[config.mk]
export PLATFORM = asap7
export DESIGN_NAME = tt_sweep_flat
export DESIGN_NICKNAME = d
export VERILOG_FILES = /design/src/rtl/tt_sweep_if.sv /design/src/rtl/tt_sweep.sv /design/src/flat_wrapper.sv
export SDC_FILE = /design/constraint.sdc
export NUM_CORES = 1
export LEC_CHECK = 0
export BUFFER_PORTS_ARGS = -buffer_cell BUFx2_ASAP7_75t_R
export CORE_UTILIZATION = 57
export CORNER = TC
export CTS_BUF_LIST = BUFx8_ASAP7_75t_R
export CTS_CLUSTER_SIZE = 24
export DETAILED_ROUTE_END_ITERATION = 6
export PLACE_DENSITY = 0.81
export SLEW_MARGIN = 10
export SYNTH_ARGS = -nofsm -noshare
export SYNTH_HDL_FRONTEND = slang
export SYNTH_SLANG_ARGS = --single-unit
export TNS_END_PERCENT = 100
[constraint.sdc]
# times in ps, capacitances in fF
create_clock -name clk -period 420 [get_ports clk]
set_input_delay 0 -clock clk [delete_from_list [all_inputs] [get_ports clk]]
set_output_delay 0 -clock clk [all_outputs]
set_load 2 [all_outputs]
[src/rtl/tt_sweep_if.sv]
// Signal bundle linking tt_sweep to its controller, result consumer and function under test.
// The master side drives start/expected/result_ready and the function output f.
interface tt_sweep_if #(parameter int N_IN = 4);
  localparam int NV = 1 << N_IN;

  logic            start;
  logic [NV-1:0]   expected;
  logic [N_IN-1:0] vec;
  logic            f;
  logic            busy;
  logic [NV-1:0]   tt_table;
  logic [N_IN:0]   mismatch_count;
  logic [N_IN-1:0] first_fail;
  logic            match;
  logic            result_valid;
  logic            result_ready;

  modport master (
    output start, expected, f, result_ready,
    input  vec, busy, tt_table, mismatch_count, first_fail, match, result_valid
  );

  modport slave (
    input  start, expected, f, result_ready,
    output vec, busy, tt_table, mismatch_count, first_fail, match, result_valid
  );
endinterface

[src/rtl/tt_sweep.sv]
// Walks every input vector of a small combinational function, captures its output into a
// truth table and reports mismatches against a latched expected word over valid/ready.
module tt_sweep #(
  parameter int N_IN   = 4,
  parameter int SETTLE = 0
) (
  input  logic       clk,
  input  logic       rst_n,
  tt_sweep_if.slave  bus
);
  localparam int              NV   = 1 << N_IN;
  localparam logic [N_IN-1:0] LAST = N_IN'(NV - 1);
  localparam logic [3:0]      SETTLE_W = 4'(SETTLE);

  typedef enum logic [1:0] {
    S_IDLE,
    S_WAIT,
    S_SAMPLE,
    S_RESULT
  } state_t;

  state_t          state_q;
  logic [N_IN-1:0] vec_q;
  logic            busy_q;
  logic [NV-1:0]   table_q;
  logic [N_IN:0]   cnt_q;
  logic [N_IN-1:0] ff_q;
  logic            match_q;
  logic            rv_q;
  logic [3:0]      settle_q;
  logic [NV-1:0]   exp_q;
  logic            fail_seen_q;

  logic            miss_d;
  logic [N_IN:0]   cnt_d;

  // Count including the vector being sampled this cycle, so the final match sees it.
  always_comb begin
    miss_d = (bus.f != exp_q[vec_q]);
    cnt_d  = miss_d ? cnt_q + (N_IN+1)'(1) : cnt_q;
  end

  always_ff @(posedge clk or negedge rst_n) begin
    if (!rst_n) begin
      state_q     <= S_IDLE;
      vec_q       <= '0;
      busy_q      <= 1'b0;
      table_q     <= '0;
      cnt_q       <= '0;
      ff_q        <= '0;
      match_q     <= 1'b0;
      rv_q        <= 1'b0;
      settle_q    <= '0;
      exp_q       <= '0;
      fail_seen_q <= 1'b0;
    end else begin
      case (state_q)
        S_IDLE: begin
          vec_q <= '0;
          if (bus.start) begin
            exp_q       <= bus.expected;
            table_q     <= '0;
            cnt_q       <= '0;
            ff_q        <= '0;
            fail_seen_q <= 1'b0;
            settle_q    <= SETTLE_W;
            busy_q      <= 1'b1;
            state_q     <= S_WAIT;
          end
        end
        S_WAIT: begin
          if (settle_q == 4'd0) begin
            state_q <= S_SAMPLE;
          end else begin
            settle_q <= settle_q - 4'd1;
          end
        end
        S_SAMPLE: begin
          table_q[vec_q] <= bus.f;
          cnt_q          <= cnt_d;
          if (miss_d && !fail_seen_q) begin
            ff_q        <= vec_q;
            fail_seen_q <= 1'b1;
          end
          if (vec_q == LAST) begin
            busy_q  <= 1'b0;
            rv_q    <= 1'b1;
            match_q <= (cnt_d == '0);
            state_q <= S_RESULT;
          end else begin
            vec_q    <= vec_q + N_IN'(1);
            settle_q <= SETTLE_W;
            state_q  <= S_WAIT;
          end
        end
        S_RESULT: begin
          // start is deliberately ignored here, even on the handshake edge.
          if (bus.result_ready) begin
            rv_q    <= 1'b0;
            state_q <= S_IDLE;
          end
        end
        default: state_q <= S_IDLE;
      endcase
    end
  end

  assign bus.vec            = vec_q;
  assign bus.busy           = busy_q;
  assign bus.tt_table       = table_q;
  assign bus.mismatch_count = cnt_q;
  assign bus.first_fail     = ff_q;
  assign bus.match          = match_q;
  assign bus.result_valid   = rv_q;
endmodule

[src/flat_wrapper.sv]
// flat-port wrapper written by rule: the top's interface ports become plain ports
module tt_sweep_flat 
#(
  parameter int N_IN   = 4,
  parameter int SETTLE = 0
)
  (clk, rst_n, bus_start, bus_expected, bus_f, bus_result_ready, bus_vec, bus_busy, bus_tt_table, bus_mismatch_count, bus_first_fail, bus_match, bus_result_valid);
  tt_sweep_if #(.N_IN(N_IN)) bus_i ();
  input  logic clk;
  input  logic rst_n;
  input wire logic [$bits(bus_i.start)-1:0] bus_start;
  input wire logic [$bits(bus_i.expected)-1:0] bus_expected;
  input wire logic [$bits(bus_i.f)-1:0] bus_f;
  input wire logic [$bits(bus_i.result_ready)-1:0] bus_result_ready;
  output wire logic [$bits(bus_i.vec)-1:0] bus_vec;
  output wire logic [$bits(bus_i.busy)-1:0] bus_busy;
  output wire logic [$bits(bus_i.tt_table)-1:0] bus_tt_table;
  output wire logic [$bits(bus_i.mismatch_count)-1:0] bus_mismatch_count;
  output wire logic [$bits(bus_i.first_fail)-1:0] bus_first_fail;
  output wire logic [$bits(bus_i.match)-1:0] bus_match;
  output wire logic [$bits(bus_i.result_valid)-1:0] bus_result_valid;
  assign bus_i.start = bus_start;
  assign bus_i.expected = bus_expected;
  assign bus_i.f = bus_f;
  assign bus_i.result_ready = bus_result_ready;
  assign bus_vec = bus_i.vec;
  assign bus_busy = bus_i.busy;
  assign bus_tt_table = bus_i.tt_table;
  assign bus_mismatch_count = bus_i.mismatch_count;
  assign bus_first_fail = bus_i.first_fail;
  assign bus_match = bus_i.match;
  assign bus_result_valid = bus_i.result_valid;
  tt_sweep #(.N_IN(N_IN), .SETTLE(SETTLE)) u_core (.clk(clk), .rst_n(rst_n), .bus(bus_i));
endmodule
==> results.tsv, run 1 <==
metric	value	unit
die_height	11.0	µm
sequentialPowerShare	0.372	
clkSinkCount	55	
slew_headroom	0.243	
p_clk_frac	0.134	
grt.total_usage	0.0867	
switching_power	0.295	mW
dp_hpwl	596	µm
startpoint	u_core.bus.vec[2]	
rows	33	
startpoint_type	register	
synth_top_cell_by_area	DFFASRHQNx1	
max_stage_delay	89	ps
ys_types	40	
htree_levels	2	
crit_chain	INVx3 -> OA211x2 -> OA33x2 -> AND3x2 -> OR4x2 -> AO21x2	
final-seq-area	20.8	µm²
num_vias	3325	
r2r-start	u_core.bus.vec[2]	
initialDrtViolationCount	158	
powerDensity	12400	nW/µm²
portBuffers	52	
layout-drive-gt1-share	0.356	
die-area	121	µm²
finalSetupViolCount	0	
gp_congestion	0.549	
synth_area_leaders	DFFASRHQNx1 45%, AO21x1 6.4%, NOR2x1 4.6%	
drv_cap	0	
yosysTopAreaCellShare	0.452	
drtPass1Iterations	4	
synth-compound-area-share	0.217	
grt-ovfl-total	0	
multiInputGateArea	21.4	µm²
p_int	0.407	mW
critPathCaptureType	register	
clk_pin_slew	20	ps
die_x	11.0	µm
ir_worst_vdd	0.00398	V
area_delta_synth_final	23.3	%
clockBufferDepth	2	
hold_viol	0	
leakagePower	40.4	nW
fmax	2.92	GHz
whs	2.55	ps
drcViolationCount	0	
synth-seq-cells	55	
finalCritPeriodShare	0.815	
syn_area	46.1	µm²
tns	0	ps
tightest_slew	242	ps
synth_fa_ha_area_frac	0	
cts_buffers	5	
grt_max_degree	56	
rsz0062_at_grt	no	
crit_fanout	10	
status	finished, final reports clean	
required	466	ps
fin_nets	481	
fin_worst_skew	2.73	ps
synth-xor-area-share	0.00348	
avgSynthCellArea	0.143	µm²
seq_area_frac_synth	0.452	
cp_slowest_cell	DFFASRHQNx1	
pwr-share-comb	0.493	
yosysWarnings	1	
root_buffer	BUFx8	
min-delay-start	bus_expected[0]	
yosys.area_share.simple	0.243	
switching_share	0.420	
post_drt_via_cell_ratio	6.31	
hold_path.class	in -> reg	
wirelength	844	µm
period_minus_slack	342	ps
grt_pass1_wl	1390	µm
core-area	79.9	µm²
ant_nets	0	
pin_count	53	
fillers	434	
synth_comb_area_leader	simple AND/OR/NAND/NOR gates	
clk_latency	49	ps
cts_tree	built	
grt_pass1_vias	3092	
cts_setup_buffers	0	
n_antenna_cell	0	
wl_per_cell	1.60	µm
synth_cells	323	
start_util	0.578	
path_class	reg -> reg	
drv_slew	0	
critical_path_arrival	389	ps
[Yosys cell counts (all sizes together)]
cell,n
AND4,6
OA21,8
NOR3,10
AOI22,5
AND2,20
AND5,2
OA22,1
AO31,3
NOR2,24
OR3,7
OR5,1
INV,49
NAND2,16
AOI21,3
BUF,19
AND3,19
OAI22,2
DFFASRHQN,55
TIEHI,1
XNOR2,1
AO211,2
OR2,5
OA31,3
OR4,3
NAND3,1
AOI211,3
AO32,1
OA211,8
OAI21,6
AO21,37
OA33,2
[cells by family (layout without fill, tap and decap cells)]
group | count (synthesis) | count (layout)
compound gates | 84 | 84
flops | 55 | 55
simple gates | 114 | 114
other cells | 1 | 55
xor+xnor | 1 | 1
buf+inv | 68 | 152
[cell type report]
type                            instances  area share
Multi-Input combinational cell        199       0.376
Sequential cell                        55       0.367
Timing Repair Buffer                   95       0.124
Tie cell                               55      0.0423
Inverter                               49      0.0385
Tap cell                               66      0.0338
Clock buffer                            5      0.0154
Clock inverter                          3     0.00333
[layer usage]
layer,up-vias,share of wire,global-route usage,routed length (µm)
M1,1300,-,-,-
M2,1825,0.36,0.185,305
M3,172,0.52,0.187,436
M4,28,0.095,0.0301,80
M5,0,0.026,0.0199,22
M6,0,0,0,0
M7,-,0,0,0
[repair_timing]
action	4_1_cts	5_1_grt
hold buffers	38	0
hold endpoints to repair	21	0
resized for setup	0	0
[through the flow]
step	power, mW	cell area, µm²	cells	utilization	setup WS [ps]
after CTS	0.703	56.9	527	0.712	78.8
after floorplan	0.553	48.5	377	-	85.7
final	0.703	56.9	527	0.712	77.5
after global placement	0.597	53.0	481	0.664	78.3
after global routing	0.729	56.9	527	0.712	69.0
after detailed placement	0.603	53.0	481	0.664	76.6
[registers in the layout (all words and copies together) (netlist names)]
name                       flops
u_core.state_q                 2
u_core.bus.first_fail          4
u_core.bus.tt_table           16
u_core.bus.mismatch_count      5
u_core.exp_q                  16
u_core.settle_q                4
u_core.bus.match               1
u_core.bus.busy                1
u_core.bus.result_valid        1
u_core.bus.vec                 4
u_core.fail_seen_q             1
[cell usage in the layout (no fill, tap or decap), types with 10 or more instances in the layout]
cell type,count
INVx1,48
TIEHIx1,55
NAND2x1,15
AND3x1,18
NOR2x1,24
BUFx2,90
AND2x2,20
DFFASRHQNx1,55
AO21x1,34
NOR3x1,10
[worst paths after layout]
| path | endpoint | slack (ps) | depth (start not counted) |
|---|---|---|---|
| worst max-delay path | u_core.bus.first_fail[0] | 78 | 6 |
| worst min-delay path | u_core.exp_q[0] | 3 | 4 |
| worst max register to register | u_core.bus.first_fail[0] | 78 | 6 |
| worst min register to register | u_core.bus.result_valid | 58 | 1 |
| max in group asynchronous | u_core.bus.first_fail[1] | 358 | 2 |
| min in group asynchronous | u_core.settle_q[0] | 10 | 2 |
[power by group through the flow]
stage / clock [mW] / combinational, mW / sequential [mW]
2_1_floorplan: 0 / 0.304 / 0.249
3_3_place_gp: 0 / 0.332 / 0.265
3_5_place_dp: 0 / 0.337 / 0.265
4_1_cts: 0.0947 / 0.346 / 0.262
5_1_grt: 0.0989 / 0.364 / 0.266
6_report: 0.0944 / 0.347 / 0.262
[worst max-delay path, delay by kind of cell, from the launching register on]
family	cells	cell delay (ps)
AND/OR/NAND/NOR	2	91
AO/OA/AOI/OAI	3	125
flip-flops	1	89
buffers and inverters	1	29
Power figures use the tool's default switching activity.
==> inputs of run 2 (changes only) <==
==> constraint.sdc (replaced) <==
# times in ps, capacitances in fF
create_clock -name clk -period 350 [get_ports clk]
set_input_delay 0 -clock clk [delete_from_list [all_inputs] [get_ports clk]]
set_output_delay 0 -clock clk [all_outputs]
set_load 2 [all_outputs]
==> results.tsv, run 2 (synthesized netlist as in run 1, its figures left out) <==
metric	value	unit	change
status	complete, but fails checks		was finished, final reports clean
violations	hold timing		
r2r-start	u_core.bus.vec[2]		unchanged
powerDensity	14900	nW/µm²	was 12400 nW/µm²
initialDrtViolationCount	92		was 158
grt.total_usage	0.0887		was 0.0867
rsz0062_at_grt	no		unchanged
gp_congestion	0.548		was 0.549
critical_path_arrival	370	ps	was 389 ps
cts_buffers	5		unchanged
drv_cap	0		unchanged
ctsResizeCount	0		unchanged
finalSetupViolCount	0		unchanged
fin_worst_skew	3.76	ps	was 2.73 ps
grt_pass1_wl	1440	µm	was 1390 µm
required	381	ps	was 466 ps
grt_max_degree	56		unchanged
htree_levels	2		unchanged
whs	-4.09	ps	was 2.55 ps
m3_length	441	µm	was 436 µm
fmax	2.95	GHz	was 2.92 GHz
critPathCaptureType	register		unchanged
rows	33		unchanged
cts_tree	built		unchanged
hold_path.class	in -> async		was in -> reg
die_x	11.0	µm	unchanged
ant_nets	0		unchanged
core-area	79.9	µm²	unchanged
clk_pin_slew	20	ps	about the same
cts_setup_buffers	0		unchanged
finalCritPeriodShare	0.967		was 0.815
crit_fanout	10		unchanged
wirelength	840	µm	was 844 µm
drtPass1Iterations	3		was 4
die-area	121	µm²	unchanged
n_antenna_cell	0		unchanged
tightest_slew	236	ps	was 242 ps
num_vias	3374		was 3325
root_buffer	BUFx8		unchanged
clkSinkCount	55		unchanged
grt_pass1_vias	3266		was 3092
fin_nets	487		was 481
wl_per_cell	1.58	µm	was 1.60 µm
drv_slew	0		unchanged
leakagePower	41.5	nW	was 40.4 nW
clk_latency	51	ps	was 49 ps
startpoint_type	register		unchanged
m4_length	93	µm	was 80 µm
startpoint	u_core.bus.vec[2]		unchanged
area_delta_synth_final	24.6	%	was 23.3%
layout-drive-gt1-share	0.364		was 0.356
grt-ovfl-total	0		unchanged
dp_hpwl	615	µm	was 596 µm
final_core_util	0.719		was 0.712
clockBufferDepth	2		unchanged
slew_headroom	0.263		was 0.243
wl_m2	286	µm	was 305 µm
mostFrequentLayoutCells	89 x BUFx2, 55 x DFFASRHQNx1, 55 x TIEHIx1		was 90 x BUFx2, 55 x DFFASRHQNx1, 55 x TIEHIx1
die_height	11.0	µm	unchanged
period_minus_slack	339	ps	was 342 ps
pin_count	53		unchanged
hold_viol	8		was 0
post_drt_via_cell_ratio	6.33		was 6.31
tns	0	ps	unchanged
cts-hold-fix-buffers	37		was 38
start_util	0.578		unchanged
fillers	437		was 434
path_class	reg -> reg		unchanged
finalPower	0.856	mW	was 0.703 mW
ir_worst_vdd	0.00417	V	was 0.00398 V
portBuffers	52		unchanged
final_common_cell	BUFx2		unchanged
drcViolationCount	0		unchanged
==> run 2: cell count changes in the layout (fill, tap and decap cells not counted), sizes merged <==
| cell | before | now |
|---|---|---|
| BUF | 100 | 106 |
==> run 2: per-layer routing <==
metal,up-vias,track usage,share of wire
M7,-,0,0
M6,0,0,0
M5,0,0.0165,0.021
M4,32,0.0314,0.11
M3,194,0.193,0.53
M2,1836,0.190,0.34
M1,1312,-,-
==> run 2: final cells by class <==
| type | count | area [µm²] | area share |
|---|---|---|---|
| Sequential cell | 55 | 20.8 | 0.363 |
| Timing Repair Buffer | 101 | 7.65 | 0.133 |
| Tap cell | 66 | 1.92 | 0.0335 |
| Clock buffer | 5 | 0.875 | 0.0152 |
| Inverter | 49 | 2.19 | 0.0381 |
| Multi-Input combinational cell | 199 | 21.4 | 0.372 |
| Tie cell | 55 | 2.41 | 0.0419 |
| Clock inverter | 3 | 0.190 | 0.00330 |
==> run 2: critical path: stages, from the launching register on <==
cell and delay (ps):
DFFASRHQNx1 89, INVx3 27, OA211x2 42, OA33x2 52, AND3x2 34, OR4x2 57
OAI21x1 17
==> run 2: power breakdown <==
group / total, mW / internal, mW / switching, mW / leakage [nW]
Combinational: 0.432 / 0.202 / 0.230 / 31.4
Sequential: 0.311 / 0.245 / 0.0660 / 8.71
Clock: 0.113 / 0.0519 / 0.0607 / 1.37
Total: 0.856 / 0.499 / 0.357 / 41.5
==> run 2: final timing paths <==
kind                                       endpoint  depth (start not counted)  slack (ps)
setup / recovery           u_core.bus.first_fail[3]                          6          11
hold / removal                   u_core.settle_q[0]                          1          -4
setup reg to reg           u_core.bus.first_fail[3]                          6          11
hold reg to reg             u_core.bus.result_valid                          1          57
max in group asynchronous           u_core.exp_q[7]                          1         311
min in group clk                   u_core.exp_q[13]                          4           2
==> run 2: through the flow <==
step	setup slack, ps	std cells	hold slack, ps	area, µm²
detailed placement	12.4	488	18.9	53.7
global route	2.40	533	1.62	57.5
floorplan	15.7	377	-21.2	48.5
CTS	15.1	533	1.47	57.5
finish	11.4	533	-4.09	57.5
global placement	19.9	488	18.9	53.7
==> inputs of run 3 (changes only) <==
--- a/config.mk
+++ b/config.mk
@@ -5,6 +5,7 @@
 export SDC_FILE = /design/constraint.sdc
 export NUM_CORES = 1
 export LEC_CHECK = 0
+export ABC_AREA = 1
 export BUFFER_PORTS_ARGS = -buffer_cell BUFx2_ASAP7_75t_R
 export CORE_UTILIZATION = 57
 export CORNER = TC
==> results.tsv, run 3 <==
metric	value	unit	change
grt.total_usage	0.0929		was 0.0887
cts_buffers	5		unchanged
pin_count	53		unchanged
critical_path_arrival	371	ps	was 370 ps
async_flop_share	1.00		unchanged
portBuffers	52		unchanged
drv_slew	0		unchanged
avgSynthCellArea	0.134	µm²	was 0.143 µm²
synth_cells	361		was 323
initialDrtViolationCount	83		was 92
dp_hpwl	644	µm	was 615 µm
core-area	81.8	µm²	was 79.9 µm²
grt_max_degree	56		unchanged
n_antenna_cell	0		unchanged
drtPass1Iterations	3		unchanged
top_layer	M5		unchanged
m4_length	94	µm	was 93 µm
mostFrequentLayoutCells	89 x BUFx2, 66 x INVx1, 56 x NOR2x1		was 89 x BUFx2, 55 x DFFASRHQNx1, 55 x TIEHIx1
final_common_cell	BUFx2		unchanged
period_minus_slack	339	ps	about the same
violations	hold timing		unchanged
dp.cells	528		was 488
tightest_slew	244	ps	was 236 ps
yosys.area_share.simple	0.235		was 0.243
required	382	ps	was 381 ps
fillers	455		was 437
setup_ws	10.9	ps	was 11.4 ps
start_util	0.594		was 0.578
clkSinkCount	55		unchanged
crit_fanout	6		was 10
drcViolationCount	0		unchanged
htree_levels	2		unchanged
slew_headroom	0.237		was 0.263
grt_pass1_vias	3396		was 3266
powerDensity	16000	nW/µm²	was 14900 nW/µm²
ant_nets	0		unchanged
finalCritPeriodShare	0.969		was 0.967
fmax	2.95	GHz	about the same
syn_area	48.6	µm²	was 46.1 µm²
status	complete, but fails checks		unchanged
root_buffer	BUFx8		unchanged
dp_worst_setup_slack	9.10	ps	was 12.4 ps
fin_nets	536		was 487
synth-seq-cells	55		unchanged
hold_viol	5		was 8
layout-drive-gt1-share	0.300		was 0.364
seq_area_frac_synth	0.429		was 0.452
synth_top_cell_by_area	DFFASRHQNx1		unchanged
synth_comb_area_leader	simple AND/OR/NAND/NOR gates		unchanged
fin_worst_skew	3.72	ps	was 3.76 ps
synth_area_leaders	DFFASRHQNx1 43%, NOR2x1 10%, INVx1 5.9%		was DFFASRHQNx1 45%, AO21x1 6.4%, NOR2x1 4.6%
m3_length	460	µm	was 441 µm
clk_latency	50	ps	was 51 ps
ir_worst_vdd	0.00505	V	was 0.00417 V
final_core_util	0.745		was 0.719
drv_cap	0		unchanged
ys_top_cells_by_count	66 x INVx1, 56 x NOR2x1, 55 x DFFASRHQNx1		was 55 x DFFASRHQNx1, 47 x INVx1, 34 x AO21x1
post_drt_via_cell_ratio	6.16		was 6.33
finalPower	0.973	mW	was 0.856 mW
stdcell_count	582		was 533
area_delta_synth_final	25.6	%	was 24.6%
wl_per_cell	1.58	µm	about the same
die_x	11.2	µm	was 11.0 µm
die-area	126	µm²	was 121 µm²
synth-compound-area-share	0.208		was 0.217
cts_tree	built		unchanged
path_class	reg -> reg		unchanged
grt-ovfl-total	0		unchanged
yosys_most_used_dff	DFFASRHQNx1		unchanged
leakagePower	43.5	nW	was 41.5 nW
whs	-6.80	ps	was -4.09 ps
clk_pin_slew	20	ps	about the same
synth_most_common_cell	INVx1		was DFFASRHQNx1
synth_fa_ha_area_frac	0		unchanged
num_vias	3588		was 3374
yosysWarnings	1		unchanged
rows	33		unchanged
critPathCaptureType	register		unchanged
startpoint_type	register		unchanged
clockBufferDepth	2		unchanged
finalSetupViolCount	0		unchanged
die_height	11.2	µm	was 11.0 µm
grt_pass1_wl	1540	µm	was 1440 µm
gp_congestion	0.550		was 0.548
ys_types	31		was 40
synth-xor-area-share	0.0264		was 0.00348
wirelength	919	µm	was 840 µm
wl_m2	338	µm	was 286 µm
yosysTopAreaCellShare	0.429		was 0.452
hold_path.class	in -> async		unchanged
rsz0062_at_grt	yes		was no
==> run 3: cell types whose count changed after synthesis, sizes merged, moves of 10 or more <==
cell   previous run  this run
AND2             20         7
AO21             37        24
AO22              0        11
AO32              1        11
AOI21             3        14
INV              49        71
NAND2            16        27
NOR2             24        63
OAI21             6        17
==> run 3: cell type report <==
class                   count  area [µm²]  share of cell area
clock buffers               5       0.875              0.0144
clock inverters             3       0.146             0.00239
inverters                  71        3.31              0.0543
multi-input cells         217        22.8               0.374
flip-flops and latches     55        20.8               0.342
well taps                  66        1.92              0.0316
tie cells                  55        2.41              0.0395
repair buffers            109        8.59               0.141
repair inverters            1      0.0729             0.00120
==> run 3: final timing paths <==
check	start	end	slack (ps)	cells past startpoint
min	rst_n	u_core.exp_q[15]	-7	1
min in group clk	bus_expected[15]	u_core.exp_q[15]	3	4
max	u_core.bus.vec[0]	u_core.bus.first_fail[3]	11	13
min reg2reg	u_core.settle_q[2]	u_core.settle_q[2]	55	1
max in group asynchronous	rst_n	u_core.bus.match	306	1
max reg2reg	u_core.bus.vec[0]	u_core.bus.first_fail[3]	11	13
==> run 3: logic make-up after synthesis <==
logic type,after synthesis
buffers and inverters,88
and+or+nand+nor,119
other,1
AOI/OAI and AO/OA,90
DFF,55
xor gates and xnor gates,8
==> run 3: metrics by stage <==
stage / hold slack [ps] / cell area (µm²) / setup TNS [ps]
6_report: -6.80 / 61.0 / 0
5_1_grt: 1.65 / 61.0 / -2.38
4_1_cts: 0.350 / 59.9 / 0
3_5_place_dp: 17.3 / 56.1 / 0
3_3_place_gp: 16.2 / 56.1 / 0
2_1_floorplan: -21.2 / 50.9 / 0
==> run 3: routing by layer <==
| layer | up-vias | track usage |
|---|---|---|
| M1 | 1398 | - |
| M2 | 1929 | 0.209 |
| M3 | 234 | 0.199 |
| M4 | 27 | 0.0242 |
| M5 | 0 | 0.0191 |
| M6 | 0 | 0 |
| M7 | - | 0 |
==> run 3: power by group <==
group / internal (mW) / switching [mW] / total [mW] / leakage, nW
registers: 0.251 / 0.0607 / 0.312 / 8.65
logic: 0.235 / 0.318 / 0.553 / 33.6
clock network: 0.0508 / 0.0574 / 0.108 / 1.30
total: 0.537 / 0.436 / 0.973 / 43.5
==> run 3: what timing repair did <==
action                                  in CTS  in global routing
setup buffers                                0                  8
gates resized for setup                      0                 15
endpoints found under the setup margin       0                  3
hold buffers                                37                  0
hold endpoints to repair                    30                  0
==> run 3: worst max-delay path, cell delays in order (launching register included) <==
cell,delay (ps)
DFFASRHQNx1,83
BUFx3,32
INVx3,14
NOR2x1,14
OAI21x1,16
AOI21x1,12
NOR2x1,19
AOI21x1,24
NOR2x2,18
AND3x4,31
INVx5,11
NAND2x2,19
NAND2x2,15
NAND2x2,11
